[src/rtl/alu_exec_unit_pkg.sv]
`default_nettype none
// ============================================================================
// alu_exec_unit_pkg : ALU control codes and output-buffer state encoding
// Revision: 1.0
// ============================================================================
package alu_exec_unit_pkg;

  localparam logic [2:0] ALU_ADD = 3'b000;
  localparam logic [2:0] ALU_SUB = 3'b001;
  localparam logic [2:0] ALU_AND = 3'b010;
  localparam logic [2:0] ALU_OR  = 3'b011;
  localparam logic [2:0] ALU_SLT = 3'b101;

  localparam int DEFAULT_WIDTH = 32;

  // Buffer state is its occupancy.
  typedef enum logic [1:0] {
    BUF_EMPTY = 2'd0,
    BUF_ONE   = 2'd1,
    BUF_TWO   = 2'd2
  } buf_state_t;

endpackage
`default_nettype wire

[src/rtl/alu_core.sv]
`default_nettype none
// ============================================================================
// alu_core : combinational ALU (add/sub/and/or/slt) with zero and illegal flags
// Revision: 1.0
// ============================================================================
module alu_core
  import alu_exec_unit_pkg::*;
#(
  parameter int WIDTH = DEFAULT_WIDTH
) (
  input  logic [2:0]       alu_control,
  input  logic [WIDTH-1:0] src_a,
  input  logic [WIDTH-1:0] src_b,
  output logic [WIDTH-1:0] result,
  output logic             zero,
  output logic             illegal
);

  logic w_lt;

  assign w_lt = $signed(src_a) < $signed(src_b);

  always_comb begin
    result  = '0;
    illegal = 1'b0;
    case (alu_control)
      ALU_ADD: result = src_a + src_b;
      ALU_SUB: result = src_a - src_b;
      ALU_AND: result = src_a & src_b;
      ALU_OR:  result = src_a | src_b;
      ALU_SLT: result = {{(WIDTH-1){1'b0}}, w_lt};
      default: illegal = 1'b1;
    endcase
    // Illegal codes leave result at 0, so zero is set for them as well.
    zero = (result == '0);
  end

endmodule
`default_nettype wire

[src/rtl/alu_exec_unit.sv]
`default_nettype none
// ============================================================================
// alu_exec_unit : registered execute stage with a 2-entry result buffer
// Revision: 1.0
// ============================================================================
module alu_exec_unit
  import alu_exec_unit_pkg::*;
#(
  parameter int WIDTH = DEFAULT_WIDTH,
  parameter int CNT_W = 16
) (
  input  logic             clk,
  input  logic             rst,
  input  logic             in_valid,
  output logic             in_ready,
  input  logic [2:0]       alu_control,
  input  logic [WIDTH-1:0] src_a,
  input  logic [WIDTH-1:0] src_b,
  output logic             out_valid,
  input  logic             out_ready,
  output logic [WIDTH-1:0] result,
  output logic             zero,
  output logic             illegal,
  output logic [CNT_W-1:0] op_count
);

  buf_state_t r_state;
  buf_state_t w_state_next;

  logic [WIDTH-1:0] w_alu_result;
  logic             w_alu_zero;
  logic             w_alu_illegal;

  logic [WIDTH-1:0] r_head_result;
  logic             r_head_zero;
  logic             r_head_illegal;
  logic [WIDTH-1:0] r_tail_result;
  logic             r_tail_zero;
  logic             r_tail_illegal;
  logic [CNT_W-1:0] r_op_count;

  logic w_push;
  logic w_pop;

  alu_core #(
    .WIDTH (WIDTH)
  ) u_alu_core (
    .alu_control (alu_control),
    .src_a       (src_a),
    .src_b       (src_b),
    .result      (w_alu_result),
    .zero        (w_alu_zero),
    .illegal     (w_alu_illegal)
  );

  // rst gates in_ready only so upstream sees not-ready while reset is held.
  assign in_ready  = rst && (r_state != BUF_TWO);
  assign out_valid = (r_state != BUF_EMPTY);
  assign w_push    = in_valid && in_ready;
  assign w_pop     = out_valid && out_ready;

  always_comb begin
    w_state_next = r_state;
    case (r_state)
      BUF_EMPTY: if (w_push) w_state_next = BUF_ONE;
      BUF_ONE: begin
        if (w_push && !w_pop)      w_state_next = BUF_TWO;
        else if (!w_push && w_pop) w_state_next = BUF_EMPTY;
      end
      BUF_TWO: if (w_pop) w_state_next = BUF_ONE;
      default: w_state_next = BUF_EMPTY;
    endcase
  end

  always_ff @(posedge clk or negedge rst) begin
    if (!rst) begin
      r_state <= BUF_EMPTY;
    end else begin
      r_state <= w_state_next;
    end
  end

  always_ff @(posedge clk or negedge rst) begin
    if (!rst) begin
      r_head_result  <= '0;
      r_head_zero    <= 1'b0;
      r_head_illegal <= 1'b0;
      r_tail_result  <= '0;
      r_tail_zero    <= 1'b0;
      r_tail_illegal <= 1'b0;
      r_op_count     <= '0;
    end else begin
      case (r_state)
        BUF_EMPTY: begin
          if (w_push) begin
            r_head_result  <= w_alu_result;
            r_head_zero    <= w_alu_zero;
            r_head_illegal <= w_alu_illegal;
          end
        end
        BUF_ONE: begin
          // On push+pop the new entry replaces the departing head directly.
          if (w_push && w_pop) begin
            r_head_result  <= w_alu_result;
            r_head_zero    <= w_alu_zero;
            r_head_illegal <= w_alu_illegal;
          end else if (w_push) begin
            r_tail_result  <= w_alu_result;
            r_tail_zero    <= w_alu_zero;
            r_tail_illegal <= w_alu_illegal;
          end
        end
        BUF_TWO: begin
          if (w_pop) begin
            r_head_result  <= r_tail_result;
            r_head_zero    <= r_tail_zero;
            r_head_illegal <= r_tail_illegal;
          end
        end
        default: ;
      endcase
      if (w_pop) begin
        r_op_count <= r_op_count + CNT_W'(1);
      end
    end
  end

  assign result   = r_head_result;
  assign zero     = r_head_zero;
  assign illegal  = r_head_illegal;
  assign op_count = r_op_count;

endmodule
`default_nettype wire

[config.mk]
export PLATFORM = ihp-sg13g2
export DESIGN_NAME = alu_exec_unit
export DESIGN_NICKNAME = d
export VERILOG_FILES = /design/src/rtl/alu_exec_unit_pkg.sv /design/src/rtl/alu_core.sv /design/src/rtl/alu_exec_unit.sv
export SDC_FILE = /design/constraint.sdc
export NUM_CORES = 1
export LEC_CHECK = 0
export ABC_AREA = 1
export BUFFER_PORTS_ARGS = -buffer_cell sg13g2_buf_2
export CORE_ASPECT_RATIO = 1.25
export CORE_MARGIN = 35
export CORE_UTILIZATION = 35
export DETAILED_ROUTE_END_ITERATION = 16
export HOLD_SLACK_MARGIN = 0.02
export MAX_ROUTING_LAYER = Metal4
export SLEW_MARGIN = 30
export SYNTH_ARGS = -nofsm -noshare
export SYNTH_HDL_FRONTEND = slang
export SYNTH_SLANG_ARGS = --single-unit
[constraint.sdc]
create_clock -name clk -period 8.8 [get_ports clk]
set_input_delay 1.76 -clock clk [delete_from_list [all_inputs] [get_ports clk]]
set_output_delay 1.76 -clock clk [all_outputs]
set_load 0.05 [all_outputs]
# == Word level (Yosys, flattened, before mapping) ==
# Index checks and enable logic that the tools add are counted.
# classes
n_reduce_logical,17
multipliers,0
mux,19
bitwise_logic,3
n_shift,0
eq_ne,11
magnitude_cmp,1
div_mod_pow,0
add_sub_neg,3
# op_table
operator,n
32-bit one-hot mux with 5 select lines,1
32-bit two-way mux,3
32-bit one-hot mux with 3 select lines,1
32-bit adder,1
32-bit bitwise AND,1
32-bit logical NOT,1
32-bit less-than comparator,1
32-bit bitwise OR,1
32-bit subtractor,1
16-bit by 1-bit adder with 16-bit output (second input constant),1
2-bit two-way mux,4
2-bit inequality test (second input constant),4
1-bit two-way mux,7
3-bit by 2-bit equality test with 1-bit output (second input constant),2
1-bit logical AND,6
1-bit one-hot mux with 3 select lines,2
2-bit one-hot mux with 3 select lines,1
3-bit AND reduction,2
5-bit OR reduction,1
4-bit AND reduction,1
3-bit by 1-bit equality test with 1-bit output (second input constant),1
3-bit equality test (second input constant),1
3-bit logical NOT,1
3-bit inequality test (second input constant),1
other kinds (7),8
# word_totals
ramBits,0
latch_bits,0
n_memories,0
wordCells,62
out_inout_bits,52
input_bits,71
regBits,86
romBits,0

# == Longest topological paths before layout ==
# Gate-level depths: netlist of the first run.
# depth
depth_word,8
depth_mapped,53
mapped_depth_nobuf,53

# == Modules after synthesis ==
# A second synthesis of the first run with hierarchy kept.
# unflattened
hier_cells,1070
area_unflattened_um2,12404.5
# modules_own_cells
mod,cells_each,instances,seq_area_each_um2,area_each_um2
alu_exec_unit,409,1,4213.0,6816.7
alu_core,661,1,0.0,5587.8

# == Worst setup path before layout of the first run ==
# No wires, ideal clock.
# synth_timing
path_type,input-to-reg
from,in src_a[1]
to,reg r_head_zero (netlist: zero)
path_slack_ns,4.286
setup_time_ns,0.118
path_stages,41
t_required_ns,8.682
n_path_buf,0
arrival_time_ns,4.396
path_cell_list,nand2_2 > inv_2 > nor2_2 > nand2_2 > nand2_2 > nand2_2 > nand2_2 > nand3_1 > nand3_1 > nand3_1 > nand2b_2 > nand3_1 > nand2b_2 > nand3_1 > nand2_2 > nand2_2 > nand2_2 > nand2_2 > (+5 left out) > nand3_1 > nand2b_2 > nand3_1 > nand2_2 > xnor2_1 > a21oi_1 > nor2b_1 > nand2_2 > nor2_1 > nand3_1 > nor2_2 > nor2b_2 > nand3_1 > nor2_2 > nand2_2 > nand2_2 > nand2_2 > nand2_2
# synth_between
elab_chain_len,5
elab_cells_between_ends,10
classes_between,2 x add/sub; 1 x order compare; 4 x mux; 2 x bitwise; 1 x reduce/logical
# synth_lines
item,line_no,source
from (decl),alu_exec_unit.sv:17,"input logic [WIDTH-1:0] src_a,"
32-bit subtractor (tied with other cells),alu_core.sv:28,ALU_SUB: result = src_a - src_b;
32-bit one-hot mux with 5 select lines *,alu_core.sv:26,case (alu_control)
32-bit logical NOT *,alu_core.sv:35,zero = (result == '0);
"1-bit two-way mux, on equally long branches","alu_exec_unit.sv:103, alu_exec_unit.sv:95",
1-bit one-hot mux with 3 select lines *,alu_exec_unit.sv:93,case (r_state)
to (signal assigned),alu_exec_unit.sv:97,r_head_zero <= w_alu_zero;
to (signal assigned),alu_exec_unit.sv:105,r_head_zero <= w_alu_zero;
to (signal assigned),alu_exec_unit.sv:116,r_head_zero <= r_tail_zero;
to (decl),alu_exec_unit.sv:35,logic r_head_zero;
# Mark *: on every way between the ends. The rest lies on a longest branch, timed or not. The select of a mux whose other input is x is not followed.
# A chain may end at the register's enable or synchronous reset.

# == Worst setup path after layout of the first run ==
# layout_timing
from,in src_a[2]
to,reg r_head_zero (netlist: zero)
# The elaborated chain is that of the path after synthesis.

==> qor.yml, run 1 <==
place_congestion: 0.612
seq_area_frac_synth_pct: 33.0
netlist-cell-type-count: 32
cp_slowest_stage_delay_ns: 0.22
postSynthCellCount: 1072
cts_resized: 0
vias: 7109
arrival_ns: 4.97
critPathRequiredTime_ns: 8.99
cts_setup_buffers: 0
syn_nets: 1143
clock-skew-final_ns: 0.0129
finalInstanceArea_um2: 14600
p_leak_nw: 1360
yosys.area_share.simple_pct: 34.8
drcViolationCount: 0
power.total_mw: 1.71
post-route-period-util_pct: 54.4
final_nets: 1308
root_buffer: "buf_8"
dieArea_um2: 68300
dr.pass1.iters: 5
routed_wl_um: 30600
fin_setup_tns_ns: 0
setup_ws_ns: 4.01
clock_path_buffers: 2
cts.htree.levels: 4
setup_viol: 0
numCtsBuffers: 17
io_pins: 123
die_h_um: 284
maxSlewViolCount: 0
peakVddDrop_mv: 2.44
period_needed_ns: 4.79
drv_fanout: 1
worst_setup_path_start_kind: "input port"
multi_input_area_um2: 7220
cellPowerDensity_nw_per_um2: 117
grt_max_degree: 17
failed_checks: "fanout limit"
crit_top_cell: "nand2_2"
hold_class: "register to register"
critPathMaxFanout: 3
dp_slack_ns: 3.72
cts.sinks: 86
rows: 55
final_cells: 1245
clkTransAtPathRegs_ns: 0.03
utilization_pct: 41.2
tap_cells: 0
gr-total-overflow: 0
grt_antenna_before_repair: 0
synth-main-ff-cell: "dfrbpq_1"
ctsHoldBuffers: 0
fin_hold_ws_ns: 0.267
synth_area_um2: 12800
status: "finished, violations left"
grt_pass1_wl_um: 46900
crit_type: "input port to register"
antenna_cells: 0
core_um2: 35400
cts_tree: "built"
dp_cells: 1218
synth_comb_area_leader: "simple AND/OR/NAND/NOR gates"
routedWlPerCell_um: 24.6
relSlewSlack_pct: 79.6
worst_slew_pin_slew_ns: 0.511
grt_pass1_vias: 7171
fmax_ghz: 0.209
antenna_left: 0
syn2layout_area_growth_pct: 14.2
post_dp_cell_area_um2: 13800
synth-compound-area-share_pct: 18.7
seq_area_um2: 4210
clock_latency_ns: 0.30
ys_ff_latch: 86
yosys_warnings: 1
start_util_pct: 36.1
cpMaxStageDelayCell: "nor2b_1"
drt_iter0_drc: 329
cap_violations: 0
routed_via_density: 5.71
avgSynthCellArea_um2: 11.9
port_buffers: 122
synth_mux_area_share_pct: 0.284
hold_viol: 0
drive_above_1_share_pct: 19.0
synth_xor_area_share_pct: 2.73
die_width_um: 241
crit_path_end_kind: "register"
post-dp-hpwl_um: 25700
rsz0062_at_grt: "no"
n_fill_cell: 2335
grt_usage_pct: 8.14
[area by class of cell]
class | instances | area share (%)
clock buffer | 17 | 5.14
sequential | 86 | 28.9
inverter | 146 | 5.60
timing repair buffer | 182 | 10.6
clock inverter | 10 | 0.373
multi-input combinational | 804 | 49.5
[final timing paths]
| path | start | endpoint | slack [ns] | cells after the start |
|---|---|---|---|---|
| setup / recovery | src_a[2] | zero | 4.01 | 49 |
| hold / removal | r_state[1] | r_state[0] | 0.27 | 1 |
| setup reg to reg | r_state[1] | r_tail_result[8] | 6.55 | 11 |
| hold reg to reg | r_state[1] | r_state[0] | 0.27 | 1 |
| max in group asynchronous | rst | result[8] | 5.92 | 6 |
| min in group asynchronous | rst | op_count[3] | 1.66 | 1 |
[cells in the final DEF, fill, tap and decap left out, types with 16 or more instances in the layout]
cell	synthesis	layout
a21oi_1	110	110
buf_16	0	16
xnor2_1	18	18
o21ai_1	103	103
dfrbpq_1	86	86
nor2_1	132	132
buf_2	1	122
nand2_1	178	178
nand3_1	68	68
nor2b_1	28	28
inv_1	138	148
nand2b_1	24	24
buf_1	16	60
nand2_2	58	58
[worst max-delay path: cells and delay by family]
family	cells	cell delay [ns]
simple gates	45	3.02
compound gates	1	0.05
buf+inv	3	0.15
[routing by layer]
metal | GRT usage, % | routed length [um] | vias to the layer above
Metal5 | - | 0 | -
Metal4 | 0 | 967 | 0
Metal3 | 9.09 | 13000 | 158
Metal2 | 15.1 | 16600 | 3124
Metal1 | - | - | 3827
[registers in the layout, summed over array words and instances (netlist names)]
name,flops
illegal,1
op_count,16
r_state,2
r_tail_illegal,1
r_tail_result,32
r_tail_zero,1
result,32
zero,1
[Yosys cell counts (6+ instances only)]
cell type	n	area, um^2
nand2_1	178	1290
inv_1	138	751
nor2_1	132	958
a21oi_1	110	998
o21ai_1	103	934
dfrbpq_1	86	4210
nand3_1	68	617
nand2_2	58	631
nor2b_1	28	254
nand2b_1	24	218
xnor2_1	18	261
buf_1	16	116
a21o_1	14	178
buf_8	14	330
a22oi_1	12	130
a21oi_2	10	145
nor2_2	10	109
nand2b_2	8	116
nor3_1	8	72.6
inv_2	6	43.5
xor2_1	6	87.1
[logic make-up after synthesis]
kind of cell              after synthesis
and+or+nand+nor                       529
AOI/OAI and AO/OA                     249
buffers and inverters                 182
DFF                                    86
xor gates and xnor gates               24
muxes                                   2
[report_power, final]
group          total, mW  internal [mW]  switching, mW
Combinational      0.522          0.166          0.356
Sequential         0.785          0.741         0.0434
Clock              0.404          0.275          0.128
Total               1.71           1.18          0.527
No activity file was read; power rests on OpenSTA's default activity.
==> run 2: changes to the inputs <==
==> constraint.sdc (replaced) <==
create_clock -name clk -period 4.7 [get_ports clk]
set_input_delay 0.94 -clock clk [delete_from_list [all_inputs] [get_ports clk]]
set_output_delay 0.94 -clock clk [all_outputs]
set_load 0.05 [all_outputs]
==> run 2 against run 1 <==
  * The flow still finishes with violations (fanout limit)
  * Flip-flop and latch count is the same
  * First-iteration DRC count is 2.1% higher
  * Setup slack lost 3.3 ns
  * Clock skew down 0.0087 ns
  * Die area unchanged
  * Combinational power up 87%
  * Cell count unchanged
  * Clock power is 86% higher
  * Hold slack improved by 0.0015 ns
  * Clock-buffer cell count is the same
  * Non-clock buffer count unchanged
  * Critical path type unchanged
==> qor.yml, run 2 (synthesis results as in run 1) <==
clock_path_buffers: 2  # unchanged
dieArea_um2: 68300  # unchanged
dp_cells: 1218  # unchanged
ctsHoldBuffers: 0  # unchanged
drcViolationCount: 0  # unchanged
p_leak_nw: 1360  # about the same
final_nets: 1308  # unchanged
reg2regPathDepth: 12  # +1
place_congestion: 0.611  # about the same
rows: 55  # unchanged
rsz0062_at_grt: "no"
hold_class: "register to register"
worst_slew_pin_slew_ns: 0.596  # +0.0844 ns
arrival_ns: 4.15  # -0.82 ns
critPathMaxFanout: 3  # unchanged
worstHoldStart: "r_state[1]"
relSlewSlack_pct: 76.2  # -3.4 points
die_h_um: 284  # unchanged
post-route-period-util_pct: 84.5
final_cells: 1245  # unchanged
io_pins: 123  # unchanged
p_sw_uw: 983  # +86%
clock_latency_ns: 0.29  # about the same
dr.pass1.iters: 4  # -1
gr-total-overflow: 0  # unchanged
post-dp-hpwl_um: 25800  # about the same
peakVddDrop_mv: 5.33  # +120%
crit_type: "input port to register"
clock-skew-final_ns: 0.00419  # -0.00872 ns
syn2layout_area_growth_pct: 14.2  # unchanged
grt_pass1_vias: 7009  # -2.3%
crit_path_end_kind: "register"
power.total_mw: 3.20  # +87%
hold_viol: 0  # unchanged
layout_commonest_cell: "nand2_1"
drt_iter0_drc: 336  # +2.1%
antenna_left: 0  # unchanged
cellPowerDensity_nw_per_um2: 219  # +87%
status: "finished, violations left"
min_to: "r_state[0]"
grt_usage_pct: 7.98  # -0.15 points
final_cell_mix: "nand2_1 (178), inv_1 (148), nor2_1 (132), buf_2 (122), a21oi_1 (110)"
combPwrFrac_pct: 30.5  # about the same
clkPwrFrac_pct: 23.5  # about the same
routedWlPerCell_um: 24.5  # -0.47%
worst_setup_path_start_kind: "input port"
r2r_slack_ns: 2.85  # -3.70 ns
cap_violations: 0  # unchanged
core_um2: 35400  # unchanged
tap_cells: 0  # unchanged
cts_setup_buffers: 0  # unchanged
routed_wl_um: 30500  # -0.47%
fin_setup_tns_ns: 0  # unchanged
vias: 7061  # -0.68%
die_width_um: 241  # unchanged
post_dp_cell_area_um2: 13800  # unchanged
whs_path_depth: 1  # unchanged
maxSlewViolCount: 0  # unchanged
cts.htree.levels: 4  # unchanged
setup_viol: 0  # unchanged
n_fill_cell: 2362  # +1.2%
period_needed_ns: 3.97
drive_above_1_share_pct: 19.0  # unchanged
clkTransAtPathRegs_ns: 0.03  # about the same
routed_via_density: 5.67  # -0.68%
cts.sinks: 86  # unchanged
r2r-end: "result[29]"
grt_pass1_wl_um: 45800  # -2.4%
switching_share_pct: 30.7  # -0.078 points
seqPwrFrac_pct: 46.0  # about the same
grt_antenna_before_repair: 0  # unchanged
port_buffers: 122  # unchanged
root_buffer: "buf_8"
cts_tree: "built"
antenna_cells: 0  # unchanged
worstReg2RegStart: "r_state[1]"
start_util_pct: 36.1  # unchanged
cp_slowest_stage_delay_ns: 0.16  # -0.06 ns
cpMaxStageDelayCell: "nor2b_1"
grt_max_degree: 17  # unchanged
numCtsBuffers: 17  # unchanged
internal-power_mw: 2.21  # +87%
drv_fanout: 1  # unchanged
critPathRequiredTime_ns: 4.88  # -4.11 ns
cts_resized: 0  # unchanged
finalInstanceArea_um2: 14600  # unchanged
crit_top_cell: "nand2_2"
fmax_ghz: 0.252
failed_checks: "fanout limit"
-- run 2: cell counts in the layout (fill, tap and decap cells not counted) --
No cell type changed its count.
-- run 2: power by group through the flow --
stage,registers (mW),logic [mW],clock network [mW]
after floorplan,1.69,0.498,0
after global routing,1.49,1.08,0.792
after global placement,1.48,0.982,0
after detailed placement,1.48,0.994,0
final,1.47,0.976,0.751
after CTS,1.47,0.997,0.763
-- run 2: cell type report --
| class | instances | area (um^2) | share of cell area, % |
|---|---|---|---|
| clock inverter | 10 | 54.4 | 0.373 |
| inverter | 146 | 816 | 5.60 |
| timing repair buffer | 182 | 1540 | 10.6 |
| clock buffer | 17 | 749 | 5.14 |
| sequential | 86 | 4210 | 28.9 |
| multi-input combinational | 804 | 7220 | 49.5 |
-- run 2: how the worst max path moves through the flow --
stage	from	end	slack [ns]
after floorplan	src_a[1]	zero	1.01
after global placement	src_a[2]	zero	0.46
after detailed placement	src_b[1]	zero	0.42
after CTS	src_a[2]	zero	0.71
after global routing	src_a[2]	zero	0.34
final	src_a[2]	zero	0.73
-- run 2: metal layers --
layer / routed length [um] / part of all wire (%) / up-vias / track usage, %
Metal5: 0 / 0 / - / -
Metal4: 862 / 2.8 / 0 / 0.125
Metal3: 13100 / 43 / 116 / 9.01
Metal2: 16500 / 54 / 3112 / 14.6
Metal1: - / - / 3833 / -
-- run 2: critical path: cells and delay by family --
| kind | cells | cell delay [ns] |
|---|---|---|
| xor+xnor | 1 | 0.10 |
| simple gates | 44 | 2.81 |
| compound gates | 1 | 0.15 |
| buf+inv | 3 | 0.16 |
-- run 2: per-stage QoR --
stage | hold slack, ns | worst slack (ns) | utilization [%]
after floorplan | 0.246 | 1.01 | -
after CTS | 0.270 | 0.710 | 41.2
after detailed placement | 0.262 | 0.424 | 38.9
after global routing | 0.278 | 0.342 | 41.2
after global placement | 0.262 | 0.463 | 38.9
final | 0.268 | 0.731 | 41.2
==> run 3: changes to the inputs <==
--- a/config.mk
+++ b/config.mk
@@ -5,7 +5,7 @@
 export SDC_FILE = /design/constraint.sdc
 export NUM_CORES = 1
 export LEC_CHECK = 0
-export ABC_AREA = 1
+export ABC_AREA = 0
 export BUFFER_PORTS_ARGS = -buffer_cell sg13g2_buf_2
 export CORE_ASPECT_RATIO = 1.25
 export CORE_MARGIN = 35
==> constraint.sdc (replaced) <==
create_clock -name clk -period 4.1 [get_ports clk]
set_input_delay 0.82 -clock clk [delete_from_list [all_inputs] [get_ports clk]]
set_output_delay 0.82 -clock clk [all_outputs]
set_load 0.05 [all_outputs]
==> run 3 against run 2 <==
  * Setup slack got worse by 0.22 ns
  * Synthesized cell count rose by 25%
  * First-iteration DRC count grew 100%
  * Non-clock buffer count increased by 59
  * Clock-buffer cell count unchanged
  * The run still ends with fanout limit unresolved
  * Cell count increased by 19%
  * Power increased by 5.0%
  * Highest routed layer unchanged
  * Global-route usage grew 1.2 points
  * Clock power increased by 13%
  * Sequential power up 5%
  * Routed wire length grew 38%
==> qor.yml, run 3 <==
cp_cell_sequence: "buf_2 -> and2_2 -> a221oi_1 -> a221oi_1 -> o21ai_1 -> nand3_1 -> a221oi_1 -> o21ai_1 -> a21o_1 -> mux2_1 -> a221oi_1 -> nand4_1 -> nor4_2 -> and4_1 -> mux2_1"
syn_nets: 1406  # +23%
hold_class: "register to register"
grt_use_metal4_pct: 0.175  # +0.050 points
antenna_cells: 0  # unchanged
syn2layout_area_growth_pct: 10.7
metal3_length_um: 19300  # +48%
clock_path_buffers: 2  # unchanged
critPathRequiredTime_ns: 4.28  # -0.60 ns
arrival_ns: 3.77  # -0.38 ns
cpMaxStageDelayCell: "a221oi_1"
vias: 9964  # +41%
fin_hold_ws_ns: 0.280  # +0.0114 ns
antenna_left: 0  # unchanged
dr_wl_metal4_um: 2110  # +140%
root_buffer: "buf_8"
crit_top_cell: "a221oi_1"
routed_wl_um: 42000  # +38%
metal3_usage_pct: 10.8  # +1.8 points
fmax_ghz: 0.279
dr.pass1.iters: 5  # +1
wl_metal2_um: 20600  # +24%
dieArea_um2: 80600  # +18%
maxSlewViolCount: 0  # unchanged
cellPowerDensity_nw_per_um2: 190  # -13%
place_congestion: 0.646  # +5.7%
synthTopCellsByArea: "dfrbpq_1 (26%), o21ai_1 (10%), a21oi_1 (7.2%)"
hold_viol: 0  # unchanged
synth_top_cells_by_count: "o21ai_1 (184), nand2_1 (146), nor2_1 (134)"
start_util_pct: 35.7  # -0.37 points
drt_iter0_drc: 672  # +100%
clock_latency_ns: 0.29  # about the same
grt_usage_pct: 9.22  # +1.2 points
cts.htree.levels: 4  # unchanged
cts.sinks: 86  # unchanged
drive_above_1_share_pct: 9.82  # -9.2 points
port_buffers: 122  # unchanged
cts_setup_buffers: 0  # unchanged
netlist-cell-type-count: 33  # +3.1%
worst_setup_path_start_kind: "input port"
drv_fanout: 1  # unchanged
avgSynthCellArea_um2: 12.0  # +0.43%
post-route-period-util_pct: 87.5
top_usage_layer: "Metal2"
io_pins: 123  # unchanged
ctsHoldBuffers: 0  # unchanged
relSlewSlack_pct: 77.6  # +1.4 points
layout_commonest_cell: "o21ai_1"
core_um2: 44800  # +26%
cap_violations: 0  # unchanged
tap_cells: 0  # unchanged
cts_resized: 0  # unchanged
post-dp-hpwl_um: 35200  # +37%
yosys_warnings: 1  # unchanged
postSynthCellCount: 1335  # +25%
cts_tree: "built"
grt_pass1_wl_um: 63800  # +39%
synth-main-ff-cell: "dfrbpq_1"
ys_ff_latch: 86  # unchanged
failed_checks: "fanout limit"
grt_antenna_before_repair: 0  # unchanged
peakVddDrop_mv: 6.44  # +21%
die_width_um: 261  # +8.4%
synth_most_common_cell: "o21ai_1"
use_metal2_pct: 16.3  # +1.7 points
gr-total-overflow: 0  # unchanged
worst_slew_pin_slew_ns: 0.562  # -0.0340 ns
setup_ws_ns: 0.512  # -0.219 ns
grt_pass1_vias: 9569  # +37%
crit_path_end_kind: "register"
numCtsBuffers: 17  # unchanged
cp_slowest_stage_delay_ns: 0.39  # +0.23 ns
seq_area_frac_synth_pct: 26.4  # -6.6 points
n_fill_cell: 2921  # +24%
final_nets: 1540  # +18%
synth_area_um2: 16000  # +25%
rows: 62  # +13%
final_cell_mix: "o21ai_1 (184), nand2_1 (146), nor2_1 (134), a21oi_1 (126), buf_2 (124)"
drcViolationCount: 0  # unchanged
synth_top_area_share_pct: 26.4  # -6.6 points
grt_max_degree: 17  # unchanged
fin_setup_tns_ns: 0  # unchanged
period_needed_ns: 3.59
die_h_um: 309  # +8.9%
clkTransAtPathRegs_ns: 0.03  # about the same
routedWlPerCell_um: 28.4  # +16%
clock-skew-final_ns: 0.00332  # -0.000865 ns
setup_viol: 0  # unchanged
crit_type: "input port to register"
routed_via_density: 6.75  # +19%
synth_area_leader_cell: "dfrbpq_1"
dp_slack_ns: 0.269  # -0.155 ns
p_leak_nw: 1760  # +30%
rsz0062_at_grt: "no"
critPathMaxFanout: 8  # +5
status: "finished, violations left"
run 3: metal layers:
metal,part of all wire (%),up-vias
Metal1,-,5000
Metal2,49,4634
Metal3,46,330
Metal4,5.0,0
Metal5,0,-
run 3: worst paths after layout:
| path | depth (start not counted) | to | from | slack [ns] |
|---|---|---|---|---|
| worst max-delay path | 15 | r_tail_zero | src_a[0] | 0.51 |
| worst min-delay path | 2 | result[11] | result[11] | 0.28 |
| worst max register to register | 11 | op_count[15] | r_state[0] | 2.11 |
| worst min register to register | 2 | result[11] | result[11] | 0.28 |
| max in group asynchronous | 5 | result[28] | rst | 2.39 |
| min in group asynchronous | 1 | illegal | rst | 0.75 |
run 3: metrics by stage:
| stage | instances | util [%] | power (mW) | cell area [um^2] |
|---|---|---|---|---|
| floorplan | 1335 | - | 2.22 | 16000 |
| global placement | 1450 | 37.7 | 2.50 | 16900 |
| detailed placement | 1450 | 37.7 | 2.52 | 16900 |
| CTS | 1477 | 39.5 | 3.38 | 17700 |
| global route | 1477 | 39.5 | 3.52 | 17700 |
| finish | 1477 | 39.5 | 3.36 | 17700 |
run 3: worst max-delay path, delay by kind of cell:
family                 cells  cell delay, ns
AO/OA/AOI/OAI              7            1.63
buffers and inverters      1            0.10
multiplexers               2            0.23
AND/OR/NAND/NOR            5            0.99
run 3: power by group:
| part | switching, mW | total (mW) | internal [mW] |
|---|---|---|---|
| Sequential | 0.0850 | 1.54 | 1.46 |
| Clock | 0.259 | 0.851 | 0.590 |
| Combinational | 0.636 | 0.963 | 0.327 |
| Total | 0.980 | 3.36 | 2.38 |
run 3: cells by family (layout without fill, tap and decap cells):
kind of cell / count (synthesis) / after routing / share of synthesized area [%]
XOR/XNOR: 58 / 58 / 5.27
flip-flops: 86 / 86 / 26.4
buffers and inverters: 186 / 328 / 8.70
AND/OR/NAND/NOR: 562 / 562 / 30.4
multiplexers: 24 / 24 / 2.73
AO/OA/AOI/OAI: 419 / 419 / 26.6
run 3: layout make-up:
| class | count | area, um^2 | area share [%] |
|---|---|---|---|
| flip-flops and latches | 86 | 4210 | 23.8 |
| clock buffers | 17 | 749 | 4.24 |
| multi-input cells | 1063 | 10400 | 58.6 |
| repair buffers | 241 | 1970 | 11.2 |
| inverters | 60 | 327 | 1.85 |
| clock inverters | 10 | 54.4 | 0.308 |
